**src/rtl/gemm_result_streamer_pkg.sv**
```systemverilog
// Shared types and index-width helpers for the GEMM result streaming path.
package gemm_pkg;

  typedef enum logic [1:0] {
    IDLE   = 2'd0,
    STREAM = 2'd1,
    DONE   = 2'd2
  } gemm_strm_state_t;

  // Index width for a dimension of n entries; a 1-entry dimension still needs one bit.
  function automatic int idx_w(input int n);
    return (n > 1) ? $clog2(n) : 1;
  endfunction

  localparam int DEF_MATRIX_HEIGHT = 4;
  localparam int DEF_MATRIX_WIDTH  = 4;
  localparam int ROW_IDX_W         = idx_w(DEF_MATRIX_HEIGHT);
  localparam int COL_IDX_W         = idx_w(DEF_MATRIX_WIDTH);

endpackage

```
**src/rtl/gemm_result_streamer_if.sv**
```systemverilog
// Element stream from the result streamer toward the writeback/host path.
interface gemm_result_streamer_if #(
  parameter int DATA_WIDTH = 64,
  parameter int ROW_W      = 2,
  parameter int COL_W      = 2
);
  logic                  ovalid;
  logic                  iready;
  logic [DATA_WIDTH-1:0] odata;
  logic [ROW_W-1:0]      orow;
  logic [COL_W-1:0]      ocol;
  logic                  olast;

  modport master (output ovalid, odata, orow, ocol, olast, input iready);
  modport slave  (input ovalid, odata, orow, ocol, olast, output iready);
endinterface

```
**src/rtl/gemm_result_streamer_idx_counter.sv**
```systemverilog
// Row-major 2-D index counter: column is the inner index and wraps into the row.
module gemm_idx_counter
  import gemm_pkg::*;
#(
  parameter int HEIGHT = 4,
  parameter int WIDTH  = 4,
  parameter int RW     = idx_w(HEIGHT),
  parameter int CW     = idx_w(WIDTH)
) (
  input  logic          clk_i,
  input  logic          rst_i,
  input  logic          clear_i,
  input  logic          advance_i,
  output logic [RW-1:0] row_o,
  output logic [CW-1:0] col_o,
  output logic          at_last_o
);

  logic [RW-1:0] row_q, row_d;
  logic [CW-1:0] col_q, col_d;
  logic          row_last_s;
  logic          col_last_s;

  assign row_last_s = (row_q == RW'(HEIGHT - 1));
  assign col_last_s = (col_q == CW'(WIDTH - 1));

  // Next index: clear wins over advance; the last element wraps back to (0,0).
  always_comb begin
    row_d = row_q;
    col_d = col_q;
    if (clear_i) begin
      row_d = '0;
      col_d = '0;
    end else if (advance_i) begin
      if (col_last_s) begin
        col_d = '0;
        row_d = row_last_s ? '0 : row_q + RW'(1);
      end else begin
        col_d = col_q + CW'(1);
      end
    end else begin
      row_d = row_q;
      col_d = col_q;
    end
  end

  // Index registers.
  always_ff @(posedge clk_i) begin
    if (rst_i) begin
      row_q <= '0;
      col_q <= '0;
    end else begin
      row_q <= row_d;
      col_q <= col_d;
    end
  end

  assign row_o     = row_q;
  assign col_o     = col_q;
  assign at_last_o = row_last_s && col_last_s;

endmodule

```
**src/rtl/gemm_result_streamer.sv**
```systemverilog
// Snapshots the GEMM result matrix on istart and drains it row-major over a valid/ready stream.
// Optional stall counter enabled by GEMM_STREAM_STALL_CNT_EN.
module gemm_result_streamer
  import gemm_pkg::*;
#(
  parameter int DATA_WIDTH    = 64,
  parameter int MATRIX_WIDTH  = 4,
  parameter int MATRIX_HEIGHT = 4
) (
  input  logic                  iclk,
  input  logic                  irst,
  input  logic                  istart,
  input  logic [DATA_WIDTH-1:0] result_matrix [0:MATRIX_HEIGHT-1][0:MATRIX_WIDTH-1],
  output logic                  obusy,
  output logic                  odone,
  output logic [31:0]           ostall_cnt,
  gemm_result_streamer_if.master strm
);

  localparam int RW = idx_w(MATRIX_HEIGHT);
  localparam int CW = idx_w(MATRIX_WIDTH);

  gemm_strm_state_t      state_q, state_d;
  logic                  valid_q;
  logic                  done_q;
  logic [DATA_WIDTH-1:0] snap_q [0:MATRIX_HEIGHT-1][0:MATRIX_WIDTH-1];
  logic                  capture_s;
  logic                  advance_s;
  logic                  hs_s;
  logic                  at_last_s;
  logic [RW-1:0]         row_s;
  logic [CW-1:0]         col_s;

  assign hs_s = valid_q && strm.iready;

  gemm_idx_counter #(
    .HEIGHT (MATRIX_HEIGHT),
    .WIDTH  (MATRIX_WIDTH),
    .RW     (RW),
    .CW     (CW)
  ) u_idx (
    .clk_i     (iclk),
    .rst_i     (irst),
    .clear_i   (capture_s),
    .advance_i (advance_s),
    .row_o     (row_s),
    .col_o     (col_s),
    .at_last_o (at_last_s)
  );

  // Next state and per-cycle controls; istart only matters in IDLE.
  always_comb begin
    state_d   = state_q;
    capture_s = 1'b0;
    advance_s = 1'b0;
    case (state_q)
      IDLE: begin
        if (istart) begin
          state_d   = STREAM;
          capture_s = 1'b1;
        end else begin
          state_d = IDLE;
        end
      end
      STREAM: begin
        if (hs_s) begin
          advance_s = 1'b1;
          state_d   = at_last_s ? DONE : STREAM;
        end else begin
          state_d = STREAM;
        end
      end
      DONE:    state_d = IDLE;
      default: state_d = IDLE;
    endcase
  end

  // State and registered status outputs.
  always_ff @(posedge iclk) begin
    if (irst) begin
      state_q <= IDLE;
      valid_q <= 1'b0;
      done_q  <= 1'b0;
    end else begin
      state_q <= state_d;
      valid_q <= (state_d == STREAM);
      done_q  <= (state_d == DONE);
    end
  end

  // Snapshot lets the GEMM core keep overwriting its results during the drain.
  always_ff @(posedge iclk) begin
    for (int r = 0; r < MATRIX_HEIGHT; r++) begin
      for (int c = 0; c < MATRIX_WIDTH; c++) begin
        if (irst) begin
          snap_q[r][c] <= '0;
        end else if (capture_s) begin
          snap_q[r][c] <= result_matrix[r][c];
        end
      end
    end
  end

`ifdef GEMM_STREAM_STALL_CNT_EN
  logic [31:0] stall_q;

  // Saturating count of stalled cycles for the most recent capture.
  always_ff @(posedge iclk) begin
    if (irst) begin
      stall_q <= 32'd0;
    end else if (capture_s) begin
      stall_q <= 32'd0;
    end else if (valid_q && !strm.iready && (stall_q != 32'hFFFF_FFFF)) begin
      stall_q <= stall_q + 32'd1;
    end
  end

  assign ostall_cnt = stall_q;
`else
  assign ostall_cnt = 32'd0;
`endif

  assign obusy       = valid_q;
  assign odone       = done_q;
  assign strm.ovalid = valid_q;
  assign strm.odata  = valid_q ? snap_q[row_s][col_s] : '0;
  assign strm.orow   = row_s;
  assign strm.ocol   = col_s;
  assign strm.olast  = valid_q && at_last_s;

endmodule

```
**src/flat_wrapper.sv**
```systemverilog
// flat-port wrapper written by rule: the top's interface ports become plain ports
module gemm_result_streamer_flat import gemm_pkg::*;
#(
  parameter int DATA_WIDTH    = 64,
  parameter int MATRIX_WIDTH  = 4,
  parameter int MATRIX_HEIGHT = 4
)
  (iclk, irst, istart, result_matrix, obusy, odone, ostall_cnt, strm_ovalid, strm_odata, strm_orow, strm_ocol, strm_olast, strm_iready);
  gemm_result_streamer_if #(.DATA_WIDTH(DATA_WIDTH), .ROW_W(2), .COL_W(2)) strm_i ();
  input  logic iclk;
  input  logic irst;
  input  logic istart;
  input  logic [DATA_WIDTH-1:0] result_matrix[0:MATRIX_HEIGHT-1][0:MATRIX_WIDTH-1];
  output logic obusy;
  output logic odone;
  output logic [31:0] ostall_cnt;
  output wire logic [$bits(strm_i.ovalid)-1:0] strm_ovalid;
  output wire logic [$bits(strm_i.odata)-1:0] strm_odata;
  output wire logic [$bits(strm_i.orow)-1:0] strm_orow;
  output wire logic [$bits(strm_i.ocol)-1:0] strm_ocol;
  output wire logic [$bits(strm_i.olast)-1:0] strm_olast;
  input wire logic [$bits(strm_i.iready)-1:0] strm_iready;
  assign strm_ovalid = strm_i.ovalid;
  assign strm_odata = strm_i.odata;
  assign strm_orow = strm_i.orow;
  assign strm_ocol = strm_i.ocol;
  assign strm_olast = strm_i.olast;
  assign strm_i.iready = strm_iready;
  gemm_result_streamer #(.DATA_WIDTH(DATA_WIDTH), .MATRIX_WIDTH(MATRIX_WIDTH), .MATRIX_HEIGHT(MATRIX_HEIGHT)) u_core (.iclk(iclk), .irst(irst), .istart(istart), .result_matrix(result_matrix), .obusy(obusy), .odone(odone), .ostall_cnt(ostall_cnt), .strm(strm_i));
endmodule
```
**config.mk**
```make
export PLATFORM = asap7
export DESIGN_NAME = gemm_result_streamer_flat
export DESIGN_NICKNAME = d
export VERILOG_FILES = /design/src/rtl/gemm_result_streamer_pkg.sv /design/src/rtl/gemm_result_streamer_if.sv /design/src/rtl/gemm_result_streamer_idx_counter.sv /design/src/rtl/gemm_result_streamer.sv /design/src/flat_wrapper.sv
export SDC_FILE = /design/constraint.sdc
export NUM_CORES = 1
export LEC_CHECK = 0
export BUFFER_PORTS_ARGS = -buffer_cell BUFx2_ASAP7_75t_R
export CORE_AREA = 1 1 37.7 37.9
export CORNER = TC
export DETAILED_ROUTE_END_ITERATION = 8
export DIE_AREA = 0 0 38.7 38.9
export PLACE_DENSITY = 0.77
export SETUP_SLACK_MARGIN = 20.0
export SLEW_MARGIN = 20
export SYNTH_ARGS = -nofsm -noshare
export SYNTH_HDL_FRONTEND = slang
export SYNTH_HIERARCHICAL = 1
export SYNTH_MINIMUM_KEEP_SIZE = 0
export SYNTH_SLANG_ARGS = --single-unit
```
**constraint.sdc**
```tcl
# times in ps, capacitances in fF
create_clock -name iclk -period 364 [get_ports iclk]
set_input_delay 18.2 -clock iclk [delete_from_list [all_inputs] [get_ports iclk]]
set_output_delay 18.2 -clock iclk [all_outputs]
set_load 2 [all_outputs]
```
==> results of run 1 <==
## routing by layer
layer | vias to the layer above | wire [um] | GRT usage (%)
M1 | 25101 | - | -
M2 | 36687 | 7420 | 36.6
M3 | 9734 | 13400 | 32.8
M4 | 1786 | 5100 | 7.29
M5 | 48 | 2300 | 7.95
M6 | 6 | 27 | 0
M7 | - | 8 | 0
## path summary, 6_finish.rpt
| kind | cells after the start | start | endpoint |
|---|---|---|---|
| worst max-delay path | 9 | u_core/u_idx/row_o[0] | strm_odata[5] |
| worst min-delay path | 4 | result_matrix[664] | u_core/snap_q[1][152] |
| worst max register to register | 9 | u_core/state_q[0] | u_core/snap_q[3][183] |
| worst min register to register | 3 | u_core/u_idx/col_o[1] | u_core/u_idx/col_o[1] |
## sequential cells by signal, indices dropped and copies added (netlist names)
| name | cells |
|---|---|
| u_core/odone | 1 |
| u_core/snap_q | 1024 |
| u_core/state_q | 1 |
| u_core/u_idx/col_o | 2 |
| u_core/u_idx/row_o | 2 |
## final cells by class
type | count | share of cell area, %
clock inverters | 17 | 0.171
tie cells | 32 | 0.139
inverters | 12 | 0.106
multi-input cells | 3418 | 34.4
well taps | 341 | 0.988
clock buffers | 85 | 2.21
repair buffers | 4099 | 32.2
flip-flops and latches | 1030 | 29.8
## power groups by stage
stage	registers (mW)	clock network, mW	logic, mW
after floorplan	3.93	0	0.969
after global routing	3.88	2.61	2.00
final	3.88	2.56	1.97
after CTS	3.86	2.51	1.50
after detailed placement	3.97	0	1.24
after global placement	3.97	0	1.23
## what timing repair did
item | in CTS | in global routing
setup buffers | 15 | 30
endpoints found under the hold margin | 1030 | 1030
setup endpoints to repair | 64 | 290
pin swaps | 2 | 20
hold buffers | 1243 | 1506
cloned | 9 | 45
gates resized for setup | 125 | 126
## through the flow
stage	std cells	hold WS, ps	total power, mW	TNS, ps
after floorplan	5048	21.0	4.90	0
after global placement	6084	46.5	5.20	0
after detailed placement	6084	46.8	5.21	0
after CTS	7453	-70.2	7.87	-5066
after global routing	9034	-37.1	8.49	-6857
final	9034	-29.5	8.41	-5435
## logic make-up after synthesis
family,count (synthesis),synth area share (%)
AOI/OAI and AO/OA,1863,30.2
buffers and inverters,568,6.83
DFF,1030,43.4
other,1,0.00632
and+or+nand+nor,1555,19.6
## tightest hold or removal path, cell delays in order
cell,delay [ps]
BUFx2,15
BUFx2,17
BUFx2,17
OA211x2,30
## layout by cell type, fill, tap and decap left out, types with 4 or more instances in the layout
master | netlist | final
BUFx2 | 425 | 3804
DFFHQNx1 | 1030 | 1030
OA211x2 | 1025 | 1025
NAND2x1 | 1026 | 1011
AO21x1 | 578 | 577
AND2x2 | 515 | 509
BUFx3 | 60 | 135
BUFx16f | 0 | 74
AO222x2 | 64 | 64
AO221x1 | 64 | 64
OAI22x1 | 64 | 64
AO22x1 | 64 | 63
BUFx6f | 54 | 52
BUFx12f | 4 | 42
TIELOx1 | 1 | 32
BUFx4f | 13 | 22
BUFx4 | 0 | 15
NAND2x2 | 0 | 15
BUFx8 | 0 | 14
BUFx10 | 0 | 14
BUFx24 | 0 | 12
INVx3 | 0 | 11
AND2x4 | 0 | 6
INVx1 | 9 | 5
INVx2 | 2 | 4
NOR2x1 | 5 | 4
==> impl_results.md, run 1 <==
* Yosys top cell area share at 43.4%
* H-tree Lvls at 2
* Status: finished with violations
* Largest delay contributor family on the critical path: compound AO/OA/AOI/OAI gates
* CP peak stage delay at 64 ps
* Startpoint Class: register
* Slowest CP cell: DFFHQNx1
* CP Cell Sequence: INVx4, BUFx6f, CKINVDCx16, BUFx16f, AO21x1, AO22x1, AO221x1, OAI22x1, BUFx2
* Pwr Density at 8350 nW/um^2
* Footprint of the multi-input gates at 346 sq um
* Max rail drop VDD at 6.47 mV
* Flop pwr share at 46.1%
* Drt first pass iters at 5
* Max-slew headroom at 11.4%
* Worst-Margin Slew at 283 ps
* Global route overflow at 0
* Most common cell in the netlist: DFFHQNx1
* Worst EP required at 346 ps
* Remaining DRCs at 0
* Clock share of power at 30.5%
* CTS sink count at 1030
* RePlAce Congestion at 0.616
* CORE AREA at 1350 sq um
* Vias at 73362
* Final core occ at 74.8%
* Setup ws final at -102 ps
* Post-synth top area cell: DFFHQNx1
* CTS tree: built
* Vias in the first global route at 55235
* Vias/cell at 8.12
* IO Port Bufs at 1099
* Syn Inst Count at 5017
* Pleak at 963 nW
* Mapped Area at 693 sq um
* Buffers plus inverters on the worst setup path at 5
* Max FO, Critical Path at 60
* First-pass GRT wire length at 32100 um
* Layout cell share with drive strength beyond 1 at 67.1%
* Max_cap viols at 0
* DRT Wirelength at 28300 um
* CTS buffer count at 55
* Net load switching power at 2.28 mW
* Clk_skew at 10.3 ps
* Worst endpoint data arrival time at 448 ps
* Worst Hold Slack at -29.5 ps
* Num ports at 1132
* R2R Setup Slk at -16 ps
* Worst min path class: primary input to register
* Largest net degree at the start of global routing at 157
* Register bit total from synthesis at 1030
* Failing checks: negative hold slack, negative setup slack
* Overall Global Routing Usage at 17.1%
* RSZ-0062 raised after global routing: true
* Post-layout instance area at 1010 sq um
* Area growth, synth to finish at 45.4%
* Seq/Total Area, Yosys at 43.4%
* Sw Ratio at 27.2%
* Combinational fraction of design power at 23.4%
* Critical path type: register to output port
* Wire per inst at 3.13 um
* Most common library cells after synthesis: 1030 x DFFHQNx1, 1026 x NAND2x1, 1025 x OA211x2, 578 x AO21x1, 515 x AND2x2
* Internal at 6.12 mW
* Initial Util at 51.4%
* Period minus WS final at 466 ps
* Hpwl dp at 14900 um
* Number of distinct library cells after synthesis at 27
* Worst skew pair latency at 107 ps
* Initial DRC Count at 2563
* FP Rows at 136
* Worst-path clk slew at 20 ps
* Synth Warn # at 34
* Place WS at 5.98 ps
* Root Buffer: BUFx8
* Die Span Y at 38.9 um
* Top FF cell, synth: DFFHQNx1
* Highest clock rate at 2150 MHz
* Dominant cells by area after synthesis: DFFHQNx1 43%, OA211x2 17%, NAND2x1 13%
* Buffers from clock root to sink, at most at 3
* Avg Synthesized Cell Area at 0.138 sq um
* Fill count at 4245
* DRT antenna net count at 0
* Fin. max-slew vios at 0
* Chip width at 38.7 um
* Critical path capture point type: output port
* Crit share post-route at 128%
* Nets at 9676
* Register area at 300 sq um
* Die area at 1510 sq um
* # diodes at 0
* Final setup viols at 110
* Final count of hold timing violations at 945
* Placed Area at 758 sq um
* Ys async rst share at 0%
Power figures use the tool's default switching activity.
==> inputs of run 2 (changes only) <==
- CORE_AREA: 1 1 37.7 37.9 -> unset
- CORE_ASPECT_RATIO: unset -> 1.4
- CORE_UTILIZATION: unset -> 45
- CTS_BUF_LIST: unset -> BUFx16f_ASAP7_75t_R
- DIE_AREA: 0 0 38.7 38.9 -> unset
- PLACE_DENSITY: 0.77 -> 0.69
==> run 2 against run 1 <==
The flow still finishes with violations (negative hold slack, negative setup slack). Largest cell class unchanged. Count of clock-buffer cells in the layout is 32 lower. Largest power group unchanged. Critical path type unchanged. Sequential power about the same. Critical path depth stayed put.
==> impl_results.md, run 2 (synthesis gave the netlist of run 1 again) <==
* Vias/cell at 7.63 (-6.0%)
* Period minus WS final at 434 ps (-31.7 ps)
* Final count of hold timing violations at 245 (-74%)
* Die Span Y at 48.4 um (+24%)
* CTS buffer count at 52 (-5.5%)
* Max rail drop VDD at 5.08 mV (-21%)
* CTS sink count at 1030 (unchanged)
* FP Rows at 171 (+26%)
* Most frequent cells in the layout: 3811 x BUFx2, 1030 x DFFHQNx1, 1025 x OA211x2
* Register area at 300 sq um (unchanged)
* Worst r2r src: u_core/state_q[0]
* Root Buffer: BUFx16f
* Startpoint Class: register
* Crit share post-route at 119% (-8.7 points)
* Final core occ at 65.4% (-9.4 points)
* Worst skew pair latency at 89 ps (-18 ps)
* R2r endpoint: u_core/snap_q[2][119]
* Worst-path clk slew at 21 ps (about the same)
* Sw Ratio at 27.2% (about the same)
* Net load switching power at 2.17 mW (-5.1%)
* Highest clock rate at 2300 MHz (+7.3%)
* Critical path type: register to output port
* Vias in the first global route at 53448 (-3.2%)
* Worst R2R Path Depth at 6 (-3)
* Area growth, synth to finish at 44.3%
* Buffers from clock root to sink, at most at 3 (unchanged)
* Fin. max-slew vios at 0 (unchanged)
* Wire per inst at 2.87 um (-8.3%)
* Flop pwr share at 48.4% (+2.3 points)
* Drt first pass iters at 4 (-1)
* Worst EP required at 346 ps (about the same)
* Critical path capture point type: output port
* Worst-Margin Slew at 231 ps (-52.2 ps)
* Pleak at 951 nW (-1.2%)
* First-pass GRT wire length at 31500 um (-1.9%)
* Overall Global Routing Usage at 14.8% (-2.3 points)
* Largest net degree at the start of global routing at 128 (-18%)
* Pwr Density at 7980 nW/um^2 (-4.4%)
* Initial Util at 45.3% (-6.1 points)
* Worst Hold Slack at -8.24 ps (+21.2 ps)
* Reg with most FFs: u_core/snap_q
* Layout cell share with drive strength beyond 1 at 66.8% (-0.37 points)
* Hold Startpoint: result_matrix[882]
* Fill count at 6106 (+44%)
* CORE AREA at 1530 sq um (+14%)
* Final setup viols at 127 (+15%)
* Remaining DRCs at 0 (unchanged)
* Vias at 69309 (-5.5%)
* Internal at 5.81 mW (-5.1%)
* Max-slew headroom at 27.7% (+16 points)
* DRT Wirelength at 26100 um (-7.8%)
* Clk_skew at 9.94 ps (-0.352 ps)
* # diodes at 0 (unchanged)
* Place WS at 15.9 ps (+9.94 ps)
* IO Port Bufs at 1099 (unchanged)
* Max FFs per register at 1024 (unchanged)
* Worst min path class: primary input to register
* Chip width at 35.2 um (-9.2%)
* Commonest non-fill, non-tap cell in the layout: BUFx2
* Nets at 9640 (-0.37%)
* Worst endpoint data arrival time at 416 ps (-32 ps)
* Max FO, Critical Path at 13 (-78%)
* H-tree Lvls at 2 (unchanged)
* Failing checks: negative hold slack, negative setup slack
* CTS tree: built
* Die area at 1700 sq um (+13%)
* Clock share of power at 28.3% (-2.2 points)
* RePlAce Congestion at 0.605 (-1.7%)
* R2R Setup Slk at -38 ps (-22 ps)
* Combinational fraction of design power at 23.3% (about the same)
* Status: finished with violations
* DRT antenna net count at 0 (unchanged)
* Initial DRC Count at 2260 (-12%)
* WHS Endpoint: u_core/snap_q[0][114]
* Max_cap viols at 0 (unchanged)
* Setup ws final at -70.0 ps (+31.7 ps)
* Num ports at 1132 (unchanged)
* Global route overflow at 0 (unchanged)
* Hpwl dp at 14900 um (+0.14%)
* Hold Path Cell Cnt at 4 (unchanged)
* RSZ-0062 raised after global routing: true
* Footprint of the multi-input gates at 348 sq um (+0.45%)
run 2: cell count changes in the layout (fill, tap and decap cells not counted), sizes merged:
cell	delta
CKINVDC	+2
INV	+21
BUF	-66
run 2: critical path, stage by stage (launching register included):
cell      delay [ps]
DFFHQNx1          65
INVx4             22
BUFx16f           28
BUFx16f           33
AND2x2            24
AO21x1            22
AO22x1            26
AO221x1           39
OAI22x1           21
BUFx3             28
run 2: how the worst max path moves through the flow:
stage / from / end / slack, ps
global route: u_core/u_idx/row_o[0] / strm_odata[7] / -89
CTS: u_core/u_idx/row_o[0] / strm_odata[17] / -76
finish: u_core/u_idx/row_o[0] / strm_odata[7] / -70
floorplan: u_core/u_idx/col_o[0] / strm_odata[60] / 71
detailed placement: u_core/u_idx/row_o[0] / strm_odata[26] / 16
global placement: u_core/u_idx/row_o[0] / strm_odata[22] / 16
run 2: power by group through the flow:
stage / Combinational [mW] / Clock [mW] / Sequential [mW]
finish: 1.86 / 2.26 / 3.86
global route: 1.91 / 2.33 / 3.87
CTS: 1.49 / 2.24 / 3.86
detailed placement: 1.24 / 0 / 3.96
global placement: 1.24 / 0 / 3.96
floorplan: 0.969 / 0 / 3.93
run 2: layout make-up:
type,count,share of cell area (%)
clock buffer,53,1.70
clock inverter,39,0.327
inverter,12,0.118
multi-input combinational,3418,34.8
sequential,1030,30.0
tap,428,1.25
tie,32,0.140
timing repair buffer,4065,31.6
timing repair inverter,1,0.0146
run 2: repair_timing:
action	CTS	global route
hold buffers	1254	1514
setup endpoints to repair	65	561
pin swaps	3	22
gates cloned	8	40
hold endpoints to repair	1030	829
setup buffers	0	13
resized for setup	94	160
run 2: metal layers:
| metal | wire, um | GRT usage (%) |
|---|---|---|
| M3 | 12900 | 30.4 |
| M5 | 1110 | 2.96 |
| M4 | 3870 | 6.71 |
| M6 | 5 | 0 |
| M2 | 8160 | 32.3 |
| M7 | 0 | 0 |
run 2: through the flow:
step           hold slack (ps)  area, sq um  power, mW  cells  TNS, ps
2_1_floorplan             21.0          694       4.90   5048        0
3_3_place_gp              44.0          759       5.20   6157        0
3_5_place_dp              44.5          759       5.20   6157        0
4_1_cts                  -52.4          876       7.59   7511    -4353
5_1_grt                  -16.2         1000       8.10   9078    -5700
6_report                 -8.24         1000       7.98   9078    -4661
